==> src/rtl/search_window_loader.sv <==
// Streams one WINDOW_SIZE x WINDOW_SIZE search window into the window memory.
// Optional abort input enabled by defining SWL_ABORT_EN.
module search_window_loader #(
    parameter int DATA_WIDTH  = 8,
    parameter int WINDOW_SIZE = 31,
    localparam int D  = WINDOW_SIZE * WINDOW_SIZE,
    localparam int AW = $clog2(D)
) (
    input  logic                  in_clk,
    input  logic                  in_rst_n,
    input  logic                  in_start,
    input  logic                  in_pixel_valid,
    input  logic [DATA_WIDTH-1:0] in_pixel_data,
    output logic                  out_pixel_ready,
    output logic                  out_write_en,
    output logic [AW-1:0]         out_write_addr,
    output logic [DATA_WIDTH-1:0] out_write_data,
    output logic                  out_busy,
    output logic                  out_done
`ifdef SWL_ABORT_EN
    ,
    input  logic                  in_abort
`endif
);

    localparam int CW = (WINDOW_SIZE > 1) ? $clog2(WINDOW_SIZE) : 1;

    typedef enum logic [1:0] {
        IDLE,
        LOAD,
        DONE
    } state_t;

    state_t        state;
    state_t        state_n;
    logic [AW-1:0] addr;
    logic [AW-1:0] addr_n;
    logic [CW-1:0] col;
    logic [CW-1:0] col_n;
    logic          accept;
    logic          last;
    logic          abort;

`ifdef SWL_ABORT_EN
    assign abort = in_abort;
`else
    assign abort = 1'b0;
`endif

    // Final pixel sits in the last column of the last row.
    assign last = (addr == AW'(D - 1)) && (col == CW'(WINDOW_SIZE - 1));

    always_comb begin
        state_n = state;
        addr_n  = addr;
        col_n   = col;
        accept  = 1'b0;
        unique case (state)
            IDLE: begin
                if (in_start) begin
                    state_n = LOAD;
                    addr_n  = '0;
                    col_n   = '0;
                end
            end
            LOAD: begin
                if (abort) begin
                    state_n = IDLE;
                    addr_n  = '0;
                    col_n   = '0;
                end else if (in_pixel_valid && out_pixel_ready) begin
                    accept = 1'b1;
                    if (last) begin
                        state_n = DONE;
                    end else begin
                        addr_n = addr + 1'b1;
                        col_n  = (col == CW'(WINDOW_SIZE - 1)) ? '0 : col + 1'b1;
                    end
                end
            end
            DONE: begin
                state_n = IDLE;
            end
            default: begin
                state_n = IDLE;
            end
        endcase
    end

    always_ff @(posedge in_clk or negedge in_rst_n) begin
        if (!in_rst_n) begin
            state           <= IDLE;
            addr            <= '0;
            col             <= '0;
            out_pixel_ready <= 1'b0;
            out_write_en    <= 1'b0;
            out_write_addr  <= '0;
            out_write_data  <= '0;
            out_busy        <= 1'b0;
            out_done        <= 1'b0;
        end else begin
            state           <= state_n;
            addr            <= addr_n;
            col             <= col_n;
            out_pixel_ready <= (state_n == LOAD);
            // Busy stays high through the done cycle.
            out_busy        <= (state_n != IDLE) || (state == DONE);
            out_done        <= (state == DONE);
            out_write_en    <= accept;
            if (accept) begin
                out_write_addr <= addr;
                out_write_data <= in_pixel_data;
            end
        end
    end

endmodule

==> config.mk <==
export PLATFORM = asap7
export DESIGN_NAME = search_window_loader
export DESIGN_NICKNAME = d
export VERILOG_FILES = /design/src/rtl/search_window_loader.sv
export SDC_FILE = /design/constraint.sdc
export NUM_CORES = 1
export LEC_CHECK = 0
export BUFFER_PORTS_ARGS = -buffer_cell BUFx2_ASAP7_75t_R
export CAP_MARGIN = 40
export CORE_MARGIN = 2
export CORE_UTILIZATION = 51
export CORNER = BC
export CTS_CLUSTER_SIZE = 20
export DETAILED_ROUTE_END_ITERATION = 12
export HOLD_SLACK_MARGIN = 6.0
export PLACE_DENSITY_LB_ADDON = 0.05
export SETUP_SLACK_MARGIN = 5.0
export SLEW_MARGIN = 20
export SYNTH_ARGS = -nofsm -noshare
export SYNTH_HDL_FRONTEND = slang
export SYNTH_SLANG_ARGS = --single-unit
==> constraint.sdc <==
# times in ps, capacitances in fF
create_clock -name in_clk -period 185 [get_ports in_clk]
set_input_delay 9.25 -clock in_clk [delete_from_list [all_inputs] [get_ports in_clk]]
set_output_delay 9.25 -clock in_clk [all_outputs]
set_load 0.5 [all_outputs]
== Yosys cells after proc, flatten, opt, wreduce, memory -nomap -nowiden ==
Cells that the tools add are included.
W data, S select, Z words.
Operators by class
  add/sub/neg operators: 2
  equality and inequality tests: 8
  multiplexer cells: 15
  reductions and logical operators: 7
Operators with widths (number)
  $mux W10: 3
  $mux W5: 4
  $pmux W10 S2: 1
  $add A10 B1 Y10 const B: 1
  $eq A10 B10 Y1 const B: 1
  $pmux W5 S2: 1
  $mux W2: 3
  $ne A2 B2 Y1 const B: 3
  $add A5 B1 Y5 const B: 1
  $eq A5 B5 Y1 const B: 1
  $eq A2 B1 Y1 const B: 2
  $pmux W2 S2: 1
  $reduce_and A4 Y1: 1
  $reduce_bool A2 Y1: 2
  $eq A2 B2 Y1 const B: 1
  $logic_and A1 B1 Y1: 2
  $logic_not A2 Y1: 1
  $mux W1: 2
  $logic_or A1 B1 Y1: 1
Storage, ports and cells
  bits in registers: 39
  bits of input ports: 12
  output and inout port bits: 22
  word-level logic and storage cells: 41

== Longest topological paths before layout ==
Gate-level depths: netlist of run 1.
  word-level depth: 7
  mapped depth: 8
  depth with buffers taken out: 6

== Least setup slack after synthesis of run 1 ==
Ideal clock, no wire load.
  path type: reg-to-reg
  from: register addr[3]
  to: register addr[3]
  setup time: 14.6 ps
  arrival: 195.1 ps
  required time: 170.4 ps
  slack: -24.6 ps
  cell stages (with the launch flop): 8
  buffers on the path: 1
  period minus slack after synthesis: 209.6 ps
  cells stage by stage: DFFASRHQNx1 -> AND3x1 -> AND5x1 -> AO21x1 -> BUFx6f -> AO21x2 -> XOR2x1 -> AND2x4
Between the ends
  longest elaborated chain between the ends: 4
  elaborated cells on any way between the ends: 8
  classes of those cells: add/sub (1); eq/ne (2); mux (3); reduce/logical (2)
Ends and longest elaborated chain
  start: declaration: line 36  | logic [AW-1:0] addr;
  start signal: assignment: line 103  | addr <= addr_n;
  $add A10 B1 Y10 or $eq A10 B10 Y1 (tied branches): line 76, 51
  $mux W10 or $logic_and A1 B1 Y1 (tied branches): line 73, 51
  $mux W10 or $ne A2 B2 Y1 (tied branches)
  $pmux W10 S2 or $reduce_and A4 Y1 (tied branches)
Parallel ways exist; a longest one is shown, timed or not. The select of a mux whose other input is x is not followed.
A chain may end at the register's enable or synchronous reset.

== Worst setup path in the final report of run 1 ==
  from: register addr[2]
  to: register addr[9]
Same word-level chain as after synthesis.

==> results of run 1 <==
-- worst paths after layout --
| kind | startpoint | to | slack (ps) | cells after the start |
|---|---|---|---|---|
| min | in_rst_n | out_write_addr[4] | 10 | 3 |
| max | addr[2] | addr[9] | -14 | 7 |
| min reg2reg | out_write_data[2] | out_write_data[2] | 48 | 2 |
| max in group asynchronous | in_rst_n | col[4] | 146 | 3 |
| min in group in_clk | in_start | out_busy | 11 | 4 |
| max reg2reg | addr[2] | addr[9] | -14 | 7 |
-- state kept, by name, summed over array words and instances, names as in the netlist --
signal / cells
addr: 10
out_write_addr: 10
out_write_en: 1
out_done: 1
col: 5
out_write_data: 8
out_busy: 1
state: 2
-- cell type report --
class                           count  area [um^2]  share of cell area
Clock buffer                        6       0.5395             0.01417
Sequential cell                    38        14.41              0.3783
Timing Repair Buffer               90        7.144              0.1876
Tie cell                           38        1.662             0.04364
Multi-Input combinational cell    109        11.04              0.2898
Tap cell                           52        1.516             0.03982
Inverter                           35        1.633             0.04288
Clock inverter                      2       0.1458            0.003828
-- cells in the final DEF (no fill, tap or decap), drive strengths merged, types with 5 or more instances in the layout --
cell,instances
NAND2,16
AO21,21
NOR2,5
INV,37
BUF,96
AND2,15
OA21,13
OR3,7
AND3,9
DFFASRHQN,38
TIEHI,38
-- routing by layer --
layer	GRT usage	vias up
M3	0.1061	113
M5	0.01271	0
M7	0	-
M6	0	0
M2	0.1192	1161
M1	-	825
M4	0.01617	22
-- critical path, cell delays in order, from the launching register on --
cell         delay, ps
DFFASRHQNx1         46
BUFx3               17
OR3x1               23
OR3x1               27
OR5x1               28
AO21x2              21
XNOR2x1             11
AND2x4              14
-- power breakdown --
group	switching [W]	internal, W	total (W)	leakage [nW]
Clock	0.000105	0.0000668	0.000172	0.468
Sequential	0.0000339	0.000342	0.000376	4.33
Combinational	0.000193	0.000227	0.000420	15.3
-- stage by stage --
stage / setup WS [ps] / hold slack (ps) / power [W]
CTS: -12.69 / 9.890 / 0.0009691
global route: -17.24 / 8.609 / 0.001001
detailed placement: -21.51 / 34.87 / 0.0007683
global placement: -17.61 / 35.10 / 0.0007660
finish: -13.72 / 9.910 / 0.0009680
floorplan: -18.82 / -7.654 / 0.0006411
-- cells by family after synthesis --
group                     count (synthesis)
and+or+nand+nor                          64
buffers and inverters                    45
AOI/OAI and AO/OA                        40
DFF                                      38
xor gates and xnor gates                  3
other                                     1
-- timing repair --
action	4_1_cts	5_1_grt
endpoints found under the setup margin	15	21
hold buffers	21	0
setup buffers	5	2
gates resized for setup	4	0
pin swaps	12	6
hold endpoints to repair	48	0
cloned	1	1
==> flow_summary.toml, run 1 <==
[sta]
fmax_mhz = 5032
fin_crit_ps = 198.7
drv_slew = 0
rsz0062_at_grt = "true"
hold_violations = 0
setup_viol = 8
finalCritPeriodShare = 1.074
relSlewSlack = 0.6167
tightest_slew_ps = 122.6
setup_slack_ps = -13.72
fin_skew_ps = 3.253
fin_setup_tns_ps = -54.45

[synth]
yosys.area_share.simple = 0.2252
synth_ff_type = "DFFASRHQNx1"
synth_top_area_cell = "DFFASRHQNx1"
synthTopCellsByArea = "DFFASRHQNx1 (52%), AO21x1 (5.3%), INVx1 (5.2%), OA21x2 (4.8%), NAND2x1 (4.7%)"
yosysWarnings = 1
ys_ff_latch = 38
yosysSeqAreaShare = 0.5175
synth_comb_area_leader = "simple AND/OR/NAND/NOR gates"
ys_top_cells_by_count = "DFFASRHQNx1 (38), INVx1 (33), AO21x1 (17), NAND2x1 (15), OA21x2 (13)"
synth_adder_area_share = 0
yosysTopAreaCellShare = 0.5175
synth_xor_area_frac = 0.01886
avgSynthCellArea_um2 = 0.1457
netlist_instances = 191
syn_area_um2 = 27.83
synth_compound_area_frac = 0.1446
synth.distinct_cells = 30
async_flop_share = 1.000
synth.most_common_cell = "DFFASRHQNx1"

[clock_tree]
cts_buffers = 5
clockRootBuffer = "BUFx2"
clk_latency_ps = 39
clkSinkCount = 38
cts.htree.levels = 2
clk_pin_slew_worst_paths_ps = 28
cts_tree = "built"
clockBufferDepth = 2

[routing]
ant_nets = 0
route.detailed.drc = 0
drtPass1Iterations = 3
vias = 2121
wl_m4_um = 51
wl_um = 558
drt_iter0_markers = 44
dr_wl_m3_um = 270
viasPerCell = 5.732
top_layer_used = "M5"
wl_m2_um = 219
post_drt_wl_per_cell_um = 1.508

[outcome]
violations = "setup timing"
status = "complete, but fails checks"

[placement]
port_buffers = 33
placed_cells = 332
dp_hpwl_um = 399.3
placed_area_um2 = 35.01
gp_congestion = 0.5440

[grt]
grt_use_total = 0.05242
grt_pass1_wl_um = 873
grt_max_degree = 39
grt_overflow = 0
grt_pass1_vias = 1911

[pwr]
p_leak_nw = 20.05
power.density_nw_per_um2 = 25420
peakVddDrop_mv = 5.368

[worst_setup_path]
crit_arrival_ps = 227
cp_max_fo = 4
critPathRequiredTime_ps = 213
start_kind = "flop"
critPathCaptureType = "flop"
path_class = "flop to flop"

[die]
die_x_um = 11.39
start_util = 0.5439
ioPinCount = 34
rows = 26
coreArea_um2 = 51.18
die_area_um2 = 129.7
die_h_um = 11.39

[flow_run]
cap_violations = 0

[final_layout]
num-fill-cells = 272
diodes = 0
fin_nets = 329
area_growth_pct = 36.83
final_core_util = 0.7442
drive_above_1_share = 0.4371
design_area_um2 = 38.08
final_cell_count_no_fill = 370

[min_path]
hold_path.class = "input port to asynchronous set/reset pin"
Note: power is estimated with default switching activity, not from simulation.
==> inputs of run 2 (changes only) <==
CORE_UTILIZATION = 60   (was 51)
clock period = 245 ps   (was 185 ps; I/O delays follow)
==> flow_summary.toml, run 2 (synthesis gave the netlist of run 1 again) <==
[outcome]
status = "completed"

[routing]
vias = 1898
drt_iter0_markers = 52
ant_nets = 0
wl_um = 521
post_drt_wl_per_cell_um = 1.565
route.detailed.drc = 0
viasPerCell = 5.700
drtPass1Iterations = 4

[grt]
grt_max_degree = 23
grt_pass1_vias = 1751
grt_pass1_wl_um = 837
grt_overflow = 0
grt_use_total = 0.05638

[sta]
finalCritPeriodShare = 0.9136
fin_crit_ps = 223.8
setup_slack_ps = 21.16
fin_skew_ps = 3.541
rsz0062_at_grt = "false"
tightest_slew_ps = 74.30
setup_viol = 0
fmax_mhz = 4467
drv_slew = 0
fin_setup_tns_ps = 0
relSlewSlack = 0.7678
hold_violations = 0

[final_layout]
final_core_util = 0.8057
final_cell_count_no_fill = 333
design_area_um2 = 35.24
final_common_cell = "BUFx2"
final_cell_mix = "BUFx2 (54), DFFASRHQNx1 (38), TIEHIx1 (38)"
diodes = 0
num-fill-cells = 221
multiInputGateArea_um2 = 10.82
top_regs = "addr (10), out_write_addr (10), out_write_data (8)"
area_growth_pct = 26.61
fin_nets = 296
drive_above_1_share = 0.3614
seq_area_um2 = 14.41

[worst_setup_path]
critPathCaptureType = "flop"
critPathRequiredTime_ps = 272
cp_top_family = "compound AO/OA/AOI/OAI gates"
slowest_delay_ps = 54
crit_arrival_ps = 251
cp_slowest_cell = "DFFASRHQNx1"
cp_max_fo = 9
start_kind = "flop"
cp.buffers_inverters = 1
path_class = "flop to flop"
path_cells = "INVx1 -> AND5x1 -> AO21x1 -> AO21x2 -> XOR2x1 -> AND2x4"

[die]
die_x_um = 10.81
die_area_um2 = 116.9
ioPinCount = 34
rows = 24
die_h_um = 10.81
start_util = 0.6363
coreArea_um2 = 43.74

[clock_tree]
clk_pin_slew_worst_paths_ps = 27
cts.htree.levels = 2
clkSinkCount = 38
cts_tree = "built"
clk_latency_ps = 39
cts_buffers = 5
cts_resized = 0
clockRootBuffer = "BUFx2"
clockBufferDepth = 2

[pwr]
peakVddDrop_mv = 5.850
power.density_nw_per_um2 = 20060
p_leak_nw = 17.24

[placement]
placed_area_um2 = 33.17
dp_hpwl_um = 391.4
port_buffers = 33
placed_cells = 309
gp_congestion = 0.5356
dp_worst_setup_slack_ps = 28.15

[min_path]
hold_path.class = "input port to flop"

[flow_run]
cap_violations = 0
-- run 2: cell count changes in the layout (fill, tap and decap cells not counted), sizes merged --
| cell | before | now |
|---|---|---|
| AO21 | 21 | 20 |
| BUF | 96 | 66 |
| INV | 37 | 36 |
| OR3 | 7 | 6 |
-- run 2: path summary, 6_finish.rpt --
| path | start | to | slack, ps | cells past startpoint |
|---|---|---|---|---|
| worst max-delay path | col[3] | addr[5] | 21 | 6 |
| min in group asynchronous | in_rst_n | out_write_addr[0] | 15 | 4 |
| worst min-delay path | in_pixel_data[6] | out_write_data[6] | 8 | 4 |
| worst min register to register | out_write_data[6] | out_write_data[6] | 49 | 2 |
| worst max register to register | col[3] | addr[5] | 21 | 6 |
| max in group asynchronous | in_rst_n | addr[6] | 173 | 5 |
-- run 2: final cells by class --
cell class,count,area share
tie cells,38,0.04717
repair buffers,59,0.1262
clock inverters,1,0.002069
clock buffers,7,0.02358
flip-flops and latches,38,0.4088
inverters,35,0.04551
well taps,48,0.03972
multi-input cells,107,0.3070
-- run 2: timing repair --
item | in CTS | in global routing
hold buffers | 15 | 1
endpoints found under the setup margin | 0 | 0
endpoints found under the hold margin | 48 | 1
setup buffers | 0 | 0
-- run 2: through the flow --
stage / hold slack, ps / power, W
6_report: 8.002 / 0.0007068
5_1_grt: 6.471 / 0.0007297
4_1_cts: 6.961 / 0.0007081
3_5_place_dp: 37.92 / 0.0005439
3_3_place_gp: 37.81 / 0.0005410
2_1_floorplan: -4.654 / 0.0004835
-- run 2: report_power, final --
part / total [W] / switching (W) / leakage (nW) / internal [W]
Clock: 0.000164 / 0.0000786 / 0.723 / 0.0000850
Sequential: 0.000296 / 0.0000379 / 4.33 / 0.000258
Combinational: 0.000247 / 0.000120 / 12.2 / 0.000127
-- run 2: per-layer routing --
metal	global-route usage	vias to the layer above	share of wire	routed length (um)
M3	0.1098	136	0.47	246
M2	0.1283	989	0.38	197
M4	0.01911	19	0.11	55
M1	-	754	-	-
M6	0	0	0	0
M7	0	-	0	0
M5	0.01747	0	0.042	22
-- run 2: worst min-delay path: cells and delay by family --
family | cells | cell delay (ps)
AND/OR/NAND/NOR | 1 | 13
buffers and inverters | 2 | 22
AO/OA/AOI/OAI | 1 | 13
==> inputs of run 3 (changes only) <==
--- a/config.mk
+++ b/config.mk
@@ -9,2 +9,3 @@
 export CAP_MARGIN = 40
+export CORE_ASPECT_RATIO = 0.7
 export CORE_MARGIN = 2
--- a/constraint.sdc
+++ b/constraint.sdc
@@ -4,2 +4,2 @@
 set_output_delay 12.25 -clock in_clk [all_outputs]
-set_load 0.5 [all_outputs]
+set_load 5 [all_outputs]
==> flow_summary.toml, run 3 (synthesis gave the netlist of run 1 again) <==
[die]
ioPinCount = 34
rows = 20
start_util = 0.6406
die_h_um = 9.698
die_area_um2 = 117.7
die_x_um = 12.14
coreArea_um2 = 43.45

[grt]
grt_pass1_vias = 1785
grt_max_degree = 39
grt_pass1_wl_um = 857
grt_overflow = 0
grt_use_total = 0.05468

[routing]
route.detailed.drc = 0
dr_wl_m3_um = 235
wl_um = 510
wl_m2_um = 192
ant_nets = 0
post_drt_wl_per_cell_um = 1.545
wl_m4_um = 60
drtPass1Iterations = 3
viasPerCell = 6.079
vias = 2006
drt_iter0_markers = 39

[pwr]
p_leak_nw = 17.20
peakVddDrop_mv = 6.737
power.density_nw_per_um2 = 19940
p_total_w = 0.0007004

[worst_setup_path]
path_class = "flop to flop"
crit_arrival_ps = 248
cp_max_fo = 9
path_common_cell = "AND2x4"
start_kind = "flop"
critPathCaptureType = "flop"
cp_slowest_cell = "DFFASRHQNx1"
critPathRequiredTime_ps = 272
path_cells = "AND2x4 -> AND5x1 -> AO21x1 -> AO21x2 -> XOR2x1 -> AND2x4"
slowest_delay_ps = 58

[sta]
hold_violations = 0
fmax_mhz = 4520
tightest_slew_ps = 123.3
hold_ws_ps = 11.20
relSlewSlack = 0.6148
rsz0062_at_grt = "false"
fin_setup_tns_ps = 0
setup_viol = 0
finalCritPeriodShare = 0.9031
fin_crit_ps = 221.3
fin_skew_ps = 3.627
drv_slew = 0

[placement]
gp_congestion = 0.5153
port_buffers = 33
dp_hpwl_um = 376.1
placed_cells = 300
placed_area_um2 = 32.91

[clock_tree]
cts_resized = 0
ctsHoldBuffers = 21
cts.htree.levels = 2
clkSinkCount = 38
cts_setup_buffers = 0
clk_latency_ps = 40
clk_pin_slew_worst_paths_ps = 28
clockBufferDepth = 2
cts_tree = "built"
clockRootBuffer = "BUFx2"
cts_buffers = 5

[final_layout]
drive_above_1_share = 0.3724
area_growth_pct = 26.19
design_area_um2 = 35.12
final_common_cell = "BUFx2"
final_cell_mix = "BUFx2 (60), DFFASRHQNx1 (38), TIEHIx1 (38)"
diodes = 0
top_regs = "addr (10), out_write_addr (10), out_write_data (8)"
final_cell_count_no_fill = 330
fin_nets = 301

[flow_run]
cap_violations = 0

[min_path]
hold_path.class = "input port to asynchronous set/reset pin"

[outcome]
status = "completed"
==> run 3: cell count changes in the layout (fill, tap and decap cells not counted), sizes merged <==
cell  change
INV       +2
BUF       +3
==> run 3: area by class of cell <==
cell class | count | area, um^2
multi-input combinational | 107 | 10.82
sequential | 38 | 14.41
tie | 38 | 1.662
tap | 40 | 1.166
clock buffer | 5 | 0.3645
fill | 215 | 8.325
timing repair buffer | 64 | 4.855
inverter | 35 | 1.604
clock inverter | 3 | 0.2479
==> run 3: where the power goes <==
group,internal [W],switching [W],total (W),leakage [nW]
Sequential,0.000259,0.0000403,0.000299,4.33
Combinational,0.000127,0.000154,0.000281,12.5
Clock,0.0000359,0.0000842,0.000120,0.397
Total,0.000421,0.000279,0.000700,17.2
==> run 3: final timing paths <==
path	start	end	slack (ps)	cells after the start
max	addr[0]	addr[5]	24	6
min	in_rst_n	out_write_data[3]	11	3
max reg2reg	addr[0]	addr[5]	24	6
min reg2reg	out_write_data[2]	out_write_data[2]	48	2
max in group asynchronous	in_rst_n	addr[9]	206	3
min in group in_clk	in_start	out_busy	13	4
==> run 3: through the flow <==
step / utilization / setup slack (ps)
6_report: 0.8084 / 23.74
5_1_grt: 0.8084 / 18.37
4_1_cts: 0.8067 / 24.01
3_5_place_dp: 0.7574 / 28.75
3_3_place_gp: 0.7574 / 31.21
2_1_floorplan: - / 35.38
==> run 3: metal layers <==
layer,GRT usage,share of wire,up-vias
M1,-,-,764
M2,0.1292,0.38,1054
M3,0.09997,0.46,159
M4,0.01971,0.12,29
M5,0.02012,0.043,0
M6,0,0,0
M7,0,0,-
==> run 3: critical path: cells and delay by family, from the launching register on <==
family,cells,cell delay [ps]
flops,1,58
compound gates,2,66
xor+xnor,1,17
simple gates,3,67
